## src/rtl/mouse_motion_tracker.sv

```systemverilog
// Per-frame cursor history with windowed velocity, button press latches and a CPU read port.
// Optional SMOOTH_EN: velocity is averaged with its previous value instead of written raw.
module mouse_motion_tracker #(
  parameter int WINDOW  = 4,
  parameter int HIST_AW = 4
) (
  input  logic       clk,
  input  logic       rst,
  input  logic       frame_tick,
  input  logic [8:0] pos_x,
  input  logic [8:0] pos_y,
  input  logic [2:0] buttons,
  input  logic       io_cs,
  input  logic       rd,
  input  logic [1:0] addr,
  output logic [7:0] data,
  output logic       vel_valid
);

  localparam int DEPTH = 2 ** HIST_AW;
  localparam logic [4:0]         FILL_MAX = 5'(WINDOW + 1);
  localparam logic [4:0]         FILL_WIN = 5'(WINDOW);
  localparam logic [HIST_AW-1:0] WIN_OFS  = HIST_AW'(WINDOW);

  localparam logic [1:0] IDLE   = 2'd0;
  localparam logic [1:0] SAMPLE = 2'd1;
  localparam logic [1:0] DIFF   = 2'd2;
  localparam logic [1:0] UPDATE = 2'd3;

  logic [1:0]         state_q, state_d;
  logic [HIST_AW-1:0] wr_ptr_q, wr_ptr_d;
  logic [4:0]         fill_q, fill_d;
  logic signed [7:0]  vel_x_q, vel_x_d, vel_y_q, vel_y_d;
  logic               vel_valid_q, vel_valid_d;
  logic               overrun_q, overrun_d;
  logic [2:0]         press_q, press_d;
  logic [2:0]         btn_prev_q;
  logic [7:0]         sample_cnt_q, sample_cnt_d;
  logic [8:0]         now_x_q, now_y_q, old_x_q, old_y_q;
  logic signed [9:0]  dx_q, dy_q;
  logic [17:0]        ring_q [DEPTH];
  logic [17:0]        old_ent;

  logic              status_rd;
  logic              ovr_evt;
  logic              win_full;
  logic signed [7:0] sat_x, sat_y, new_x, new_y;

  function automatic logic signed [7:0] sat8(input logic signed [9:0] v);
    if (v > 10'sd127) return 8'sh7f;
    else if (v < -10'sd128) return 8'sh80;
    else return v[7:0];
  endfunction

  function automatic logic signed [7:0] avg8(input logic signed [7:0] a,
                                             input logic signed [7:0] b);
    logic signed [8:0] s;
    s = {a[7], a} + {b[7], b};
    return s[8:1];
  endfunction

  // History ring is deliberately not reset; fill_q decides when its contents are trusted.
  always_ff @(posedge clk) begin
    if (state_q == SAMPLE) ring_q[wr_ptr_q] <= {pos_x, pos_y};
  end

  assign old_ent   = ring_q[wr_ptr_q - WIN_OFS];
  assign status_rd = io_cs & rd & (addr == 2'b00);
  assign ovr_evt   = frame_tick & (state_q != IDLE);
  assign win_full  = (fill_q >= FILL_WIN);
  assign sat_x     = sat8(dx_q);
  assign sat_y     = sat8(dy_q);

`ifdef SMOOTH_EN
  assign new_x = vel_valid_q ? avg8(vel_x_q, sat_x) : avg8(8'sd0, sat_x);
  assign new_y = vel_valid_q ? avg8(vel_y_q, sat_y) : avg8(8'sd0, sat_y);
`else
  assign new_x = sat_x;
  assign new_y = sat_y;
`endif

  always_comb begin
    state_d      = state_q;
    wr_ptr_d     = wr_ptr_q;
    fill_d       = fill_q;
    vel_x_d      = vel_x_q;
    vel_y_d      = vel_y_q;
    vel_valid_d  = vel_valid_q;
    sample_cnt_d = sample_cnt_q;
    case (state_q)
      IDLE:   if (frame_tick) state_d = SAMPLE;
      SAMPLE: begin
        wr_ptr_d = wr_ptr_q + 1'b1;
        state_d  = DIFF;
      end
      DIFF:   state_d = UPDATE;
      default: begin
        vel_valid_d  = win_full;
        vel_x_d      = win_full ? new_x : 8'sd0;
        vel_y_d      = win_full ? new_y : 8'sd0;
        sample_cnt_d = sample_cnt_q + 8'd1;
        if (fill_q < FILL_MAX) fill_d = fill_q + 5'd1;
        state_d = IDLE;
      end
    endcase
    // A fresh event in the same cycle as a status read must survive the clear.
    press_d   = (press_q & {3{~status_rd}}) | (buttons & ~btn_prev_q);
    overrun_d = (overrun_q & ~status_rd) | ovr_evt;
  end

  always_ff @(posedge clk or posedge rst) begin
    if (rst) begin
      state_q      <= IDLE;
      wr_ptr_q     <= '0;
      fill_q       <= '0;
      vel_x_q      <= '0;
      vel_y_q      <= '0;
      vel_valid_q  <= 1'b0;
      overrun_q    <= 1'b0;
      press_q      <= '0;
      btn_prev_q   <= '0;
      sample_cnt_q <= '0;
      now_x_q      <= '0;
      now_y_q      <= '0;
      old_x_q      <= '0;
      old_y_q      <= '0;
      dx_q         <= '0;
      dy_q         <= '0;
    end else begin
      state_q      <= state_d;
      wr_ptr_q     <= wr_ptr_d;
      fill_q       <= fill_d;
      vel_x_q      <= vel_x_d;
      vel_y_q      <= vel_y_d;
      vel_valid_q  <= vel_valid_d;
      overrun_q    <= overrun_d;
      press_q      <= press_d;
      btn_prev_q   <= buttons;
      sample_cnt_q <= sample_cnt_d;
      if (state_q == SAMPLE) begin
        now_x_q <= pos_x;
        now_y_q <= pos_y;
        old_x_q <= old_ent[17:9];
        old_y_q <= old_ent[8:0];
      end
      if (state_q == DIFF) begin
        dx_q <= $signed({1'b0, now_x_q}) - $signed({1'b0, old_x_q});
        dy_q <= $signed({1'b0, now_y_q}) - $signed({1'b0, old_y_q});
      end
    end
  end

  always_comb begin
    data = 8'd0;
    if (io_cs) begin
      case (addr)
        2'b00:   data = {vel_valid_q, overrun_q, press_q, buttons};
        2'b01:   data = vel_x_q;
        2'b10:   data = vel_y_q;
        default: data = sample_cnt_q;
      endcase
    end
  end

  assign vel_valid = vel_valid_q;

endmodule

```

## config.mk

```make
export PLATFORM = ihp-sg13g2
export DESIGN_NAME = mouse_motion_tracker
export DESIGN_NICKNAME = d
export VERILOG_FILES = /design/src/rtl/mouse_motion_tracker.sv
export SDC_FILE = /design/constraint.sdc
export NUM_CORES = 1
export LEC_CHECK = 0
export BUFFER_PORTS_ARGS = -buffer_cell sg13g2_buf_2
export CORE_ASPECT_RATIO = 0.6
export CORE_MARGIN = 20
export CORE_UTILIZATION = 23
export DETAILED_ROUTE_END_ITERATION = 6
export GPL_TIMING_DRIVEN = 0
export PLACE_DENSITY = 0.33
export SLEW_MARGIN = 20
export SYNTH_ARGS = -nofsm -noshare
export SYNTH_HDL_FRONTEND = slang
export SYNTH_SLANG_ARGS = --single-unit
export TNS_END_PERCENT = 20
```

## constraint.sdc

```tcl
create_clock -name clk -period 2.68 [get_ports clk]
set_input_delay 0 -clock clk [delete_from_list [all_inputs] [get_ports clk]]
set_output_delay 0 -clock clk [all_outputs]
set_load 0.01 [all_outputs]
```

After elaboration in Yosys (flattened, before gate mapping)
Memories as Yosys holds them, arrays and structs flattened. A register that Yosys moved wholly into a read port is not among the register bits.
Cells that the tools add are included.

operators by class
  bitwise gates (word level) = 11
  $add $sub $neg = 6
  mux-type cells = 12
  eq/ne operators = 5
  reductions and logical operators = 5
  $lt $le $gt $ge = 6

operator list
  operator                                                                             number
  8-bit 2-to-1 mux                                                                     7
  8-bit case mux with 3 select lines                                                   1
  10-bit by 8-bit > comparator with 1-bit output, second input constant                2
  10-bit by 8-bit less-than comparator with 1-bit output, second input constant        2
  9-bit by 9-bit subtractor with 10-bit output                                         2
  8-bit by 1-bit adder with 8-bit output, second input constant                        1
  3-bit bitwise AND                                                                    2
  2-bit case mux with 3 select lines                                                   1
  5-bit by 1-bit adder with 5-bit output, second input constant                        1
  5-bit by 3-bit greater-or-equal comparator with 1-bit output, second input constant  1
  5-bit by 3-bit less-than comparator with 1-bit output, second input constant         1
  4-bit by 1-bit adder with 4-bit output, second input constant                        1
  1-bit bitwise AND                                                                    4
  2-bit by 1-bit == test with 1-bit output, second input constant                      2
  2-bit == test, second input constant                                                 2
  2-bit zero test                                                                      2
  4-bit by 3-bit subtractor with 4-bit output, second input constant                   1
  3-bit NOT                                                                            1
  3-bit bitwise OR                                                                     1
  3-bit OR reduction                                                                   1
  1-bit 2-to-1 mux                                                                     2
  2-bit 2-to-1 mux                                                                     1
  2-bit != test, second input constant                                                 1
  1-bit NOT                                                                            2
  other kinds (3)                                                                      3

storage, ports and cells
  output and inout bits = 9
  bits in writable memories = 288
  logic and storage cells = 60
  input port bits = 28
  bits in registers = 81
  memories = 1

memory list
  memory  depth  width  rd ports  clocked after memory_dff  write ports  RTL line  source
  ring_q  16     18     1         1                         1            41        logic [17:0] ring_q [DEPTH];

Depth between registers and ports, before layout
Gate-level depths: netlist of the first run.

  depth after elaboration = 5
  gate-level depth with buffers = 9
  gate-level depth less buffers = 7

Worst setup path after synthesis of the first run
Ideal clock, no wire load.

  kind = reg2reg
  start point = register wr_ptr_q[0]
  end point = register old_x_q[8], read port of ring_q
  cell stages (with the launch flop) = 7
  required time = 2.558 ns
  library setup time = 0.122 ns
  data arrival time = 1.151 ns
  path slack = 1.407 ns
  clock period less this slack = 1.273 ns
  buffers on the path = 3
  cells stage by stage = dfrbpq_1 -> buf_2 -> buf_4 -> buf_2 -> mux4_1 -> mux4_1 -> mux2_1

on the way
  cells in the longest elaborated chain, start to end = 1

RTL lines
  item                                         RTL line  source
  start: declaration                           31        logic [HIST_AW-1:0] wr_ptr_q, wr_ptr_d;
  start signal: assignment                     131       wr_ptr_q <= wr_ptr_d;
  4-bit by 3-bit subtractor with 4-bit output  67        assign old_ent = ring_q[wr_ptr_q - WIN_OFS];
  end: declaration                             39        logic [8:0] now_x_q, now_y_q, old_x_q, old_y_q;

Every way passes these cells.
A chain may end at the register's enable or synchronous reset.

Worst setup path in the final report of the first run
  start point = register wr_ptr_q[1]
  end point = memory ring_q[12][12]

RTL lines
  item              RTL line
  end: declaration  41

No word-level cell before the write port.

==> impl_metrics.env, run 1 <==
export IMPL_die_w_um=526
export IMPL_drcViolationCount=0
export IMPL_dieArea_um2=175000
export IMPL_period_needed_ps=2390
export IMPL_final_net_count=1770
export IMPL_dp_cells=1660
export IMPL_chipHeight_um=332
export IMPL_p_leak_nw=6550
export IMPL_ir_worst_vdd_v=0.00537
export IMPL_slew_headroom_pct=74.4
export IMPL_startpoint="wr_ptr_q[1]"
export IMPL_place_hpwl_mm=63.8
export IMPL_via_per_inst=6.02
export IMPL_drive_above_1_share_pct=7.95
export IMPL_vias=10519
export IMPL_rr_startpoint="wr_ptr_q[1]"
export IMPL_clock_latency_ps=300
export IMPL_finalNonFillerCells=1748
export IMPL_worstMarginPinSlew_ps=643
export IMPL_cts_sinks=387
export IMPL_dr_pass1_iters=5
export IMPL_synth_cells=1255
export IMPL_yosysSeqAreaShare_pct=58.1
export IMPL_mostFrequentLayoutCell="dfrbpq_1"
export IMPL_critPathLaunchType="flop"
export IMPL_grt_first_pass_wirelength_mm=114
export IMPL_finalSetupTns_ps=0
export IMPL_cp_required_ps=2860
export IMPL_syn_area_per_cell_um2=26.0
export IMPL_grt_setup_unrepaired="no"
export IMPL_antenna_left=0
export IMPL_power_density_nw_per_um2=609
export IMPL_syn2layout_area_growth_pct=19.4
export IMPL_grt_max_degree=9
export IMPL_reg2reg_depth=9
export IMPL_cts_made_buffers=58
export IMPL_nWellTaps=0
export IMPL_hold_violations=0
export IMPL_r2r_end="ring_q[12][12]"
export IMPL_syn_area_um2=32700
export IMPL_num_io_pins=37
export IMPL_max_freq_mhz=418
export IMPL_min_period_over_period_pct=89.3
export IMPL_layout_common_cells="dfrbpq_1, mux2_1, tiehi"
export IMPL_start_util_pct=23.4
export IMPL_holdWs_ps=37.1
export IMPL_cap_viol_max_count=0
export IMPL_rrSetupSlack_ps=290
export IMPL_wire_per_inst_um=47.1
export IMPL_drt_iter0_drc=282
export IMPL_fanout_violations=0
export IMPL_crit_fanout=8
export IMPL_fp_coreArea_um2=140000
export IMPL_critPathKind="reg2reg"
export IMPL_hold_class="in2reg"
export IMPL_antenna_found_initial=0
export IMPL_grt_pass1_vias=12065
export IMPL_setup_violations=0
export IMPL_worstSetupEndpointType="flop"
export IMPL_gp_congestion=0.472
export IMPL_hold_end="ring_q[6][15]"
export IMPL_fin_util_pct=27.9
export IMPL_clk_pin_slew_ps=30
export IMPL_rows=76
export IMPL_cts_setup_buffers=0
export IMPL_routed_wl_mm=82.4
export IMPL_htree_levels=3
export IMPL_status="completed"
export IMPL_grt_use_total_pct=6.11
export IMPL_cts_tree="built"
export IMPL_clock_skew_ps=10.0
export IMPL_hold_start="pos_x[6]"
export IMPL_grt_overflow=0
export IMPL_yosysWarnings=1
export IMPL_port_buffers=15
export IMPL_clockBufferDepth=3
export IMPL_ys_seq_elements=387
export IMPL_ys_types=33
export IMPL_num_fill_cells=9094
export IMPL_crit_arrival_ps=2570
export IMPL_clock_root_buffer="buf_16"
export IMPL_finalMaxSlewViolations=0
export IMPL_hold_depth=2
export IMPL_diodes=0
-- layer usage --
metal	wire, um	GRT usage, %
Metal4	205	0
Metal2	35600	11.6
Metal3	46600	12.7
Metal5	0	0
-- registers in the layout (all words and copies together) (netlist names), 4 cells and up --
register      count
ring_q          288
dy_q             10
old_y_q           9
dx_q             10
wr_ptr_q          4
sample_cnt_q      8
now_y_q           9
old_x_q           9
vel_y_q           8
vel_x_q           8
fill_q            5
now_x_q           9
-- synthesized netlist by cell type --
library cell	count	area, um2
a21o_1	6	76.2
a21oi_1	12	109
a21oi_2	2	29.0
a221oi_1	4	58.1
a22oi_1	6	65.1
and2_1	11	99.8
and3_1	3	38.1
buf_1	66	479
buf_2	31	281
buf_4	11	160
buf_8	10	236
dfrbpq_1	387	19000
inv_1	25	136
mux2_1	314	5700
mux4_1	98	3730
nand2_1	65	472
nand2b_1	20	181
nand2b_2	1	14.5
nand3_1	9	81.6
nand3b_1	4	50.8
nand4_1	1	10.9
nor2_1	38	276
nor2b_1	14	127
nor2b_2	1	12.7
nor3_1	9	81.6
nor3_2	1	16.3
nor4_1	6	65.3
o21ai_1	56	508
or2_1	6	54.4
or4_1	1	14.5
tiehi	1	7.26
xnor2_1	28	406
xor2_1	8	116
-- layout make-up --
type | count | area (um2) | share of cell area [%]
buffer | 118 | 1160 | 2.97
tie | 288 | 2090 | 5.36
sequential | 387 | 19000 | 48.6
multi-input combinational | 724 | 12400 | 31.8
timing repair buffer | 140 | 1240 | 3.19
clock buffer | 66 | 2990 | 7.68
inverter | 25 | 136 | 0.349
-- power by group --
group / internal [mW] / total, mW / switching (mW)
registers: 11.0 / 11.9 / 0.868
clock network: 3.58 / 5.50 / 1.92
logic: 3.55 / 6.36 / 2.80
-- logic make-up after synthesis --
group	share of synthesized area (%)
multiplexers	28.9
buffers and inverters	3.96
XOR/XNOR	1.60
other	0.0222
AO/OA/AOI/OAI	2.59
AND/OR/NAND/NOR	4.89
flip-flops	58.1
-- worst max path at each step --
stage / to / slack (ps) / depth (start not counted)
3_5_place_dp: old_x_q[8] / 130 / 7
3_3_place_gp: wr_ptr_q[3] / -350 / 2
6_report: ring_q[12][12] / 290 / 9
2_1_floorplan: btn_prev_q[0] / 770 / 1
5_1_grt: ring_q[2][13] / 20 / 10
4_1_cts: old_x_q[8] / 120 / 7
-- critical path: stages, from the launching register on --
cell and delay (ps):
dfrbpq_1 170, buf_2 100, buf_2 110, buf_1 240
nor4_1 190, buf_2 170, buf_1 420, buf_4 270
buf_1 340, mux2_1 240
-- timing repair --
item | in CTS | in global routing
hold buffers | 22 | 0
resized for setup | 0 | 1
endpoints found under the hold margin | 101 | 0
endpoints found under the setup margin | 0 | 1
-- per-stage QoR --
step | power (mW) | setup WS (ps) | area (um2)
2_1_floorplan | 16.2 | 767 | 34700
3_3_place_gp | 18.2 | -350 | 34900
3_5_place_dp | 18.5 | 128 | 35600
4_1_cts | 24.0 | 121 | 39000
5_1_grt | 24.9 | 20.5 | 39000
6_report | 23.7 | 287 | 39000
No activity file was read; power rests on OpenSTA's default activity.
==> inputs of run 2 (changes only) <==
--- a/config.mk
+++ b/config.mk
@@ -5,8 +5,9 @@
 export SDC_FILE = /design/constraint.sdc
 export NUM_CORES = 1
 export LEC_CHECK = 0
+export ABC_AREA = 1
 export BUFFER_PORTS_ARGS = -buffer_cell sg13g2_buf_2
-export CORE_ASPECT_RATIO = 0.6
+export CORE_ASPECT_RATIO = 0.75
 export CORE_MARGIN = 20
 export CORE_UTILIZATION = 23
 export DETAILED_ROUTE_END_ITERATION = 6
==> run 2 against run 1 <==
Register-to-register slack improved by 170 ps. Worst hold slack gained 9.5 ps. Global-route usage grew 2.2 points. Sequential power is essentially flat. Non-clock buffer count grew 77. Routed wire length grew 29%. Critical path type unchanged. Largest cell class unchanged. Highest routed layer is now Metal5.
==> impl_metrics.env, run 2 <==
export IMPL_largestRegisters="ring_q x288, dx_q x10, dy_q x10"
export IMPL_critPathLaunchType="flop"
export IMPL_port_buffers=36
export IMPL_grt_max_degree=9
export IMPL_worstMarginPinSlew_ps=572
export IMPL_hold_start="pos_y[2]"
export IMPL_crit_path_top_delay_cell="buf_1"
export IMPL_clock_latency_ps=300
export IMPL_grt_use_total_pct=8.28
export IMPL_synth_cells=1771
export IMPL_synth_top_area_share_pct=61.5
export IMPL_cts_tree="built"
export IMPL_dr_pass1_iters=4
export IMPL_drive_above_1_share_pct=7.36
export IMPL_drt_iter0_drc=722
export IMPL_ys_types=29
export IMPL_rows=83
export IMPL_crit_chain="inv_1 > nor2_1 > buf_1 > buf_1 > buf_1 > buf_1 > a22oi_1 > a21oi_1 > nor3_1 > a22oi_1"
export IMPL_hold_end="ring_q[12][2]"
export IMPL_status="completed"
export IMPL_cpMostUsedCell="buf_1"
export IMPL_fp_coreArea_um2=133000
export IMPL_ir_worst_vdd_v=0.00701
export IMPL_period_needed_ps=2220
export IMPL_fanout_violations=0
export IMPL_rr_startpoint="wr_ptr_q[0]"
export IMPL_drcViolationCount=0
export IMPL_gp_congestion=0.455
export IMPL_antenna_left=0
export IMPL_p_seq_share_pct=50.5
export IMPL_routed_wl_mm=107
export IMPL_post_place_ws_ps=131
export IMPL_synth_most_common_cell="nand2_1"
export IMPL_power_frac_clock_pct=22.9
export IMPL_yosysWarnings=1
export IMPL_synth_area_leaders="dfrbpq_1, o21ai_1, nand2_1"
export IMPL_layout_common_cells="nand2_1, dfrbpq_1, o21ai_1"
export IMPL_crit_arrival_ps=2370
export IMPL_power_density_nw_per_um2=641
export IMPL_hold_violations=0
export IMPL_hold_class="in2reg"
export IMPL_min_period_over_period_pct=82.8
export IMPL_wl_metal4_mm=1.30
export IMPL_cap_viol_max_count=0
export IMPL_r2r_end="old_y_q[0]"
export IMPL_largest_register_ffs=288
export IMPL_grt_overflow=0
export IMPL_p_leak_nw=6130
export IMPL_dieArea_um2=165000
export IMPL_hold_depth=3
export IMPL_die_w_um=463
export IMPL_finalPower_mw=24.1
export IMPL_critPathKind="reg2reg"
export IMPL_grt_first_pass_wirelength_mm=144
export IMPL_wire_per_inst_um=45.9
export IMPL_design_area_um2=37600
export IMPL_internal_power_mw=16.7
export IMPL_clock_root_buffer="buf_16"
export IMPL_slew_headroom_pct=77.2
export IMPL_placed_area_um2=34300
export IMPL_synth_ff_type="dfrbpq_1"
export IMPL_clock_skew_ps=10.9
export IMPL_vias=13935
export IMPL_chipHeight_um=357
export IMPL_syn_area_um2=30800
export IMPL_rrSetupSlack_ps=460
export IMPL_clockBufferDepth=3
export IMPL_critPathMaxStageDelay_ps=500
export IMPL_via_per_inst=6.00
export IMPL_final_net_count=2346
export IMPL_cp_required_ps=2830
export IMPL_cts_made_buffers=58
export IMPL_num_io_pins=37
export IMPL_wl_metal3_mm=61.4
export IMPL_clk_pin_slew_ps=30
export IMPL_setup_ws_ps=461
export IMPL_ys_seq_elements=387
export IMPL_grt_pass1_vias=15105
export IMPL_reg2reg_depth=10
export IMPL_fin_util_pct=28.3
export IMPL_diodes=0
export IMPL_pwr_share_comb_pct=26.5
export IMPL_switching_power_mw=7.32
export IMPL_finalMaxSlewViolations=0
export IMPL_htree_levels=3
export IMPL_mostFrequentLayoutCell="nand2_1"
export IMPL_syn_area_per_cell_um2=17.4
export IMPL_crit_fanout=8
export IMPL_swShare_pct=30.4
export IMPL_antenna_found_initial=0
export IMPL_setup_violations=0
export IMPL_metal2Wirelength_mm=43.6
export IMPL_cts_sinks=387
export IMPL_nWellTaps=0
export IMPL_synth_top_cell_by_area="dfrbpq_1"
export IMPL_start_util_pct=23.3
export IMPL_max_freq_mhz=451
export IMPL_grt_setup_unrepaired="no"
export IMPL_largest_register="ring_q"
export IMPL_worstSetupEndpointType="flop"
export IMPL_place_hpwl_mm=84.5
export IMPL_syn2layout_area_growth_pct=21.8
export IMPL_yosysSeqAreaShare_pct=61.5
export IMPL_synthTopCellsByCount="nand2_1, dfrbpq_1, o21ai_1"
==> run 2: per-stage QoR <==
step                      instances  hold slack (ps)  TNS, ps
after floorplan                2058             32.2        0
after detailed placement       2244              110        0
after CTS                      2324             2.29        0
after global placement         2094              106   -22320
after global routing           2324             17.3        0
final                          2324             46.6        0
==> run 2: repair_timing <==
item | in CTS | in global routing
endpoints found under the hold margin | 37 | 0
resized for setup | 0 | 1
setup buffers | 0 | 0
endpoints found under the setup margin | 0 | 1
hold buffers | 14 | 0
==> run 2: layout make-up <==
type	count	area [um2]
buffer	135	1090
clock buffer	66	2990
fill	8963	95000
inverter	87	475
multi-input combinational	1161	10300
sequential	387	19000
tie	288	2090
timing repair buffer	200	1640
==> run 2: metal layers <==
metal	track usage, %	share of wire, %	vias up
Metal3	17.4	58	184
Metal5	0.0589	0.35	-
Metal1	-	-	7209
Metal4	0.0682	1.2	17
Metal2	15.2	41	6525
==> run 2: how the worst max path moves through the flow <==
stage	from	end	slack, ps	cells past startpoint
after floorplan	rst	btn_prev_q[0]	770	1
after global placement	rst	old_x_q[1]	-310	2
after detailed placement	wr_ptr_q[2]	old_y_q[0]	130	8
after CTS	wr_ptr_q[2]	old_y_q[0]	110	8
after global routing	wr_ptr_q[2]	ring_q[15][1]	290	10
final	wr_ptr_q[0]	old_y_q[0]	460	10
==> run 2: kinds of logic after synthesis <==
family          share of synthesized area, %
buf+inv                                 5.06
compound gates                          19.5
other cells                           0.0235
flops                                   61.5
simple gates                            12.4
xor+xnor                                1.60
==> run 2: critical path: cells and delay by family, from the launching register on <==
kind / cells / cell delay [ps]
compound gates: 3 / 550
simple gates: 2 / 200
flops: 1 / 230
buf+inv: 5 / 1110
==> run 2: power groups by stage <==
stage | Clock (mW) | Sequential (mW) | Combinational [mW]
after floorplan | 0 | 11.9 | 3.50
after global placement | 0 | 12.2 | 5.79
after detailed placement | 0 | 12.2 | 6.38
after CTS | 5.55 | 12.2 | 6.42
after global routing | 5.76 | 12.3 | 7.17
final | 5.52 | 12.2 | 6.39
==> inputs of run 3 (changes only) <==
==> constraint.sdc (replaced) <==
create_clock -name clk -period 2.2 [get_ports clk]
set_input_delay 0 -clock clk [delete_from_list [all_inputs] [get_ports clk]]
set_output_delay 0 -clock clk [all_outputs]
set_load 0.01 [all_outputs]
==> run 3 against run 2 <==
Utilization barely moved. Critical path type unchanged. Largest power group unchanged. Global-route usage did not move. Worst hold slack improved by 6.4 ps. Clock power rose by 22%.
==> impl_metrics.env, run 3 (synthesis results as in run 2) <==
export IMPL_antenna_left=0
export IMPL_ir_worst_vdd_v=0.00859
export IMPL_clockBufferDepth=3
export IMPL_largestRegisters="ring_q x288, dx_q x10, dy_q x10"
export IMPL_rrSetupSlack_ps=70
export IMPL_cts_made_buffers=58
export IMPL_routed_wl_mm=107
export IMPL_grt_pass1_vias=15105
export IMPL_crit_arrival_ps=2280
export IMPL_antenna_found_initial=0
export IMPL_nWellTaps=0
export IMPL_via_per_inst=6.00
export IMPL_critPathKind="reg2reg"
export IMPL_place_hpwl_mm=84.5
export IMPL_diodes=0
export IMPL_start_util_pct=23.3
export IMPL_layout_common_cells="nand2_1, dfrbpq_1, o21ai_1"
export IMPL_gr_usage_metal4_pct=0.0682
export IMPL_die_w_um=463
export IMPL_internal_power_mw=20.4
export IMPL_hold_class="in2reg"
export IMPL_grt_max_degree=9
export IMPL_wire_per_inst_um=45.9
export IMPL_grt_overflow=0
export IMPL_crit_fanout=8
export IMPL_fanout_violations=0
export IMPL_wl_metal3_mm=61.6
export IMPL_min_period_over_period_pct=96.9
export IMPL_dp_cells=2244
export IMPL_status="completed"
export IMPL_hold_violations=0
export IMPL_p_leak_nw=6120
export IMPL_rows=83
export IMPL_pwr_share_comb_pct=26.6
export IMPL_drive_above_1_share_pct=7.92
export IMPL_clock_latency_ps=300
export IMPL_drt_iter0_drc=665
export IMPL_syn2layout_area_growth_pct=21.9
export IMPL_htree_levels=3
export IMPL_wl_metal4_mm=1.23
export IMPL_startpoint="wr_ptr_q[0]"
export IMPL_worstSetupEndpointType="flop"
export IMPL_grt_use_metal3_pct=17.4
export IMPL_cap_viol_max_count=0
export IMPL_r2r_end="old_y_q[0]"
export IMPL_largest_register="ring_q"
export IMPL_port_buffers=36
export IMPL_num_fill_cells=8963
export IMPL_holdWs_ps=53.0
export IMPL_fp_coreArea_um2=133000
export IMPL_period_needed_ps=2130
export IMPL_slew_headroom_pct=77.4
export IMPL_power_density_nw_per_um2=781
export IMPL_cts_tree="built"
export IMPL_num_io_pins=37
export IMPL_placed_area_um2=34300
export IMPL_gp_congestion=0.455
export IMPL_rr_startpoint="wr_ptr_q[0]"
export IMPL_reg2reg_depth=9
export IMPL_clock_skew_ps=11.0
export IMPL_swShare_pct=30.5
export IMPL_cts_setup_buffers=0
export IMPL_largest_register_ffs=288
export IMPL_clock_root_buffer="buf_16"
export IMPL_gr_usage_metal2_pct=15.2
export IMPL_chipHeight_um=357
export IMPL_drcViolationCount=0
export IMPL_grt_use_total_pct=8.28
export IMPL_cts_sinks=387
export IMPL_mostFrequentLayoutCell="nand2_1"
export IMPL_dr_pass1_iters=5
export IMPL_max_freq_mhz=469
export IMPL_setup_violations=0
export IMPL_finalMaxSlewViolations=0
export IMPL_dieArea_um2=165000
export IMPL_switching_power_mw=8.94
export IMPL_p_seq_share_pct=50.5
export IMPL_cp_required_ps=2350
export IMPL_clk_pin_slew_ps=30
export IMPL_worstMarginPinSlew_ps=567
export IMPL_grt_first_pass_wirelength_mm=144
export IMPL_design_area_um2=37600
export IMPL_final_net_count=2346
export IMPL_grt_setup_unrepaired="no"
export IMPL_power_frac_clock_pct=22.9
export IMPL_hold_depth=3
export IMPL_hold_end="ring_q[12][2]"
export IMPL_metal2Wirelength_mm=43.6
export IMPL_vias=13952
export IMPL_finalNonFillerCells=2324
export IMPL_grt_busiest_layer="Metal3"
export IMPL_hold_start="pos_y[2]"
export IMPL_critPathLaunchType="flop"
[run 3: cell types whose count changed in the layout (fill, tap and decap cells not counted)]
| cell | change |
|---|---|
| buf_1 | -11 |
| buf_2 | +11 |
| inv_1 | -2 |
| inv_2 | +2 |
[run 3: worst max-delay path by stage]
stage | to | slack, ps | cells past startpoint
after floorplan | btn_prev_q[0] | 290 | 1
after global placement | old_x_q[1] | -790 | 2
after detailed placement | old_y_q[0] | -350 | 8
after CTS | old_y_q[5] | 30 | 10
after global routing | ring_q[2][5] | 6 | 11
final | old_y_q[0] | 70 | 9
[run 3: power by group through the flow]
stage	logic [mW]	registers (mW)	clock network (mW)
finish	7.82	14.8	6.72
global route	8.75	15.0	7.02
CTS	7.82	14.8	6.77
detailed placement	7.77	14.9	0
global placement	7.05	14.8	0
floorplan	4.26	14.5	0
[run 3: routing by layer]
layer,part of all wire (%),vias up
Metal3,58,177
Metal5,0.20,-
Metal2,41,6560
Metal4,1.2,9
Metal1,-,7206
[run 3: stage by stage]
| stage | util, % | setup TNS (ps) | total power, mW | setup WS (ps) |
|---|---|---|---|---|
| floorplan | - | 0 | 18.8 | 287 |
| detailed placement | 25.9 | -2340 | 22.6 | -349 |
| global placement | 25.1 | -70790 | 21.9 | -791 |
| CTS | 28.3 | 0 | 29.4 | 31.7 |
| finish | 28.4 | 0 | 29.4 | 68.7 |
| global route | 28.4 | 0 | 30.8 | 5.64 |
[run 3: final cells by class]
| type | instances | area, um2 | share of cell area, % |
|---|---|---|---|
| plain buffers | 135 | 1090 | 2.89 |
| clock buffers | 66 | 2990 | 7.96 |
| inverters | 87 | 479 | 1.27 |
| tie cells | 288 | 2090 | 5.56 |
| multi-input cells | 1161 | 10300 | 27.5 |
| flip-flops and latches | 387 | 19000 | 50.4 |
| repair buffers | 200 | 1660 | 4.43 |
[run 3: critical path: stages, from the launching register on]
cell and delay (ps):
dfrbpq_1 220, nor2_1 80, buf_2 100, buf_1 170, buf_1 250, buf_1 500, a22oi_1 180, a21oi_1 240
nor3_1 140, a22oi_1 110
[run 3: what timing repair did]
action | in CTS | in global routing
gates resized for setup | 2 | 12
cloned | 0 | 0
hold buffers | 14 | 0
setup endpoints to repair | 62 | 28
hold endpoints to repair | 37 | 0
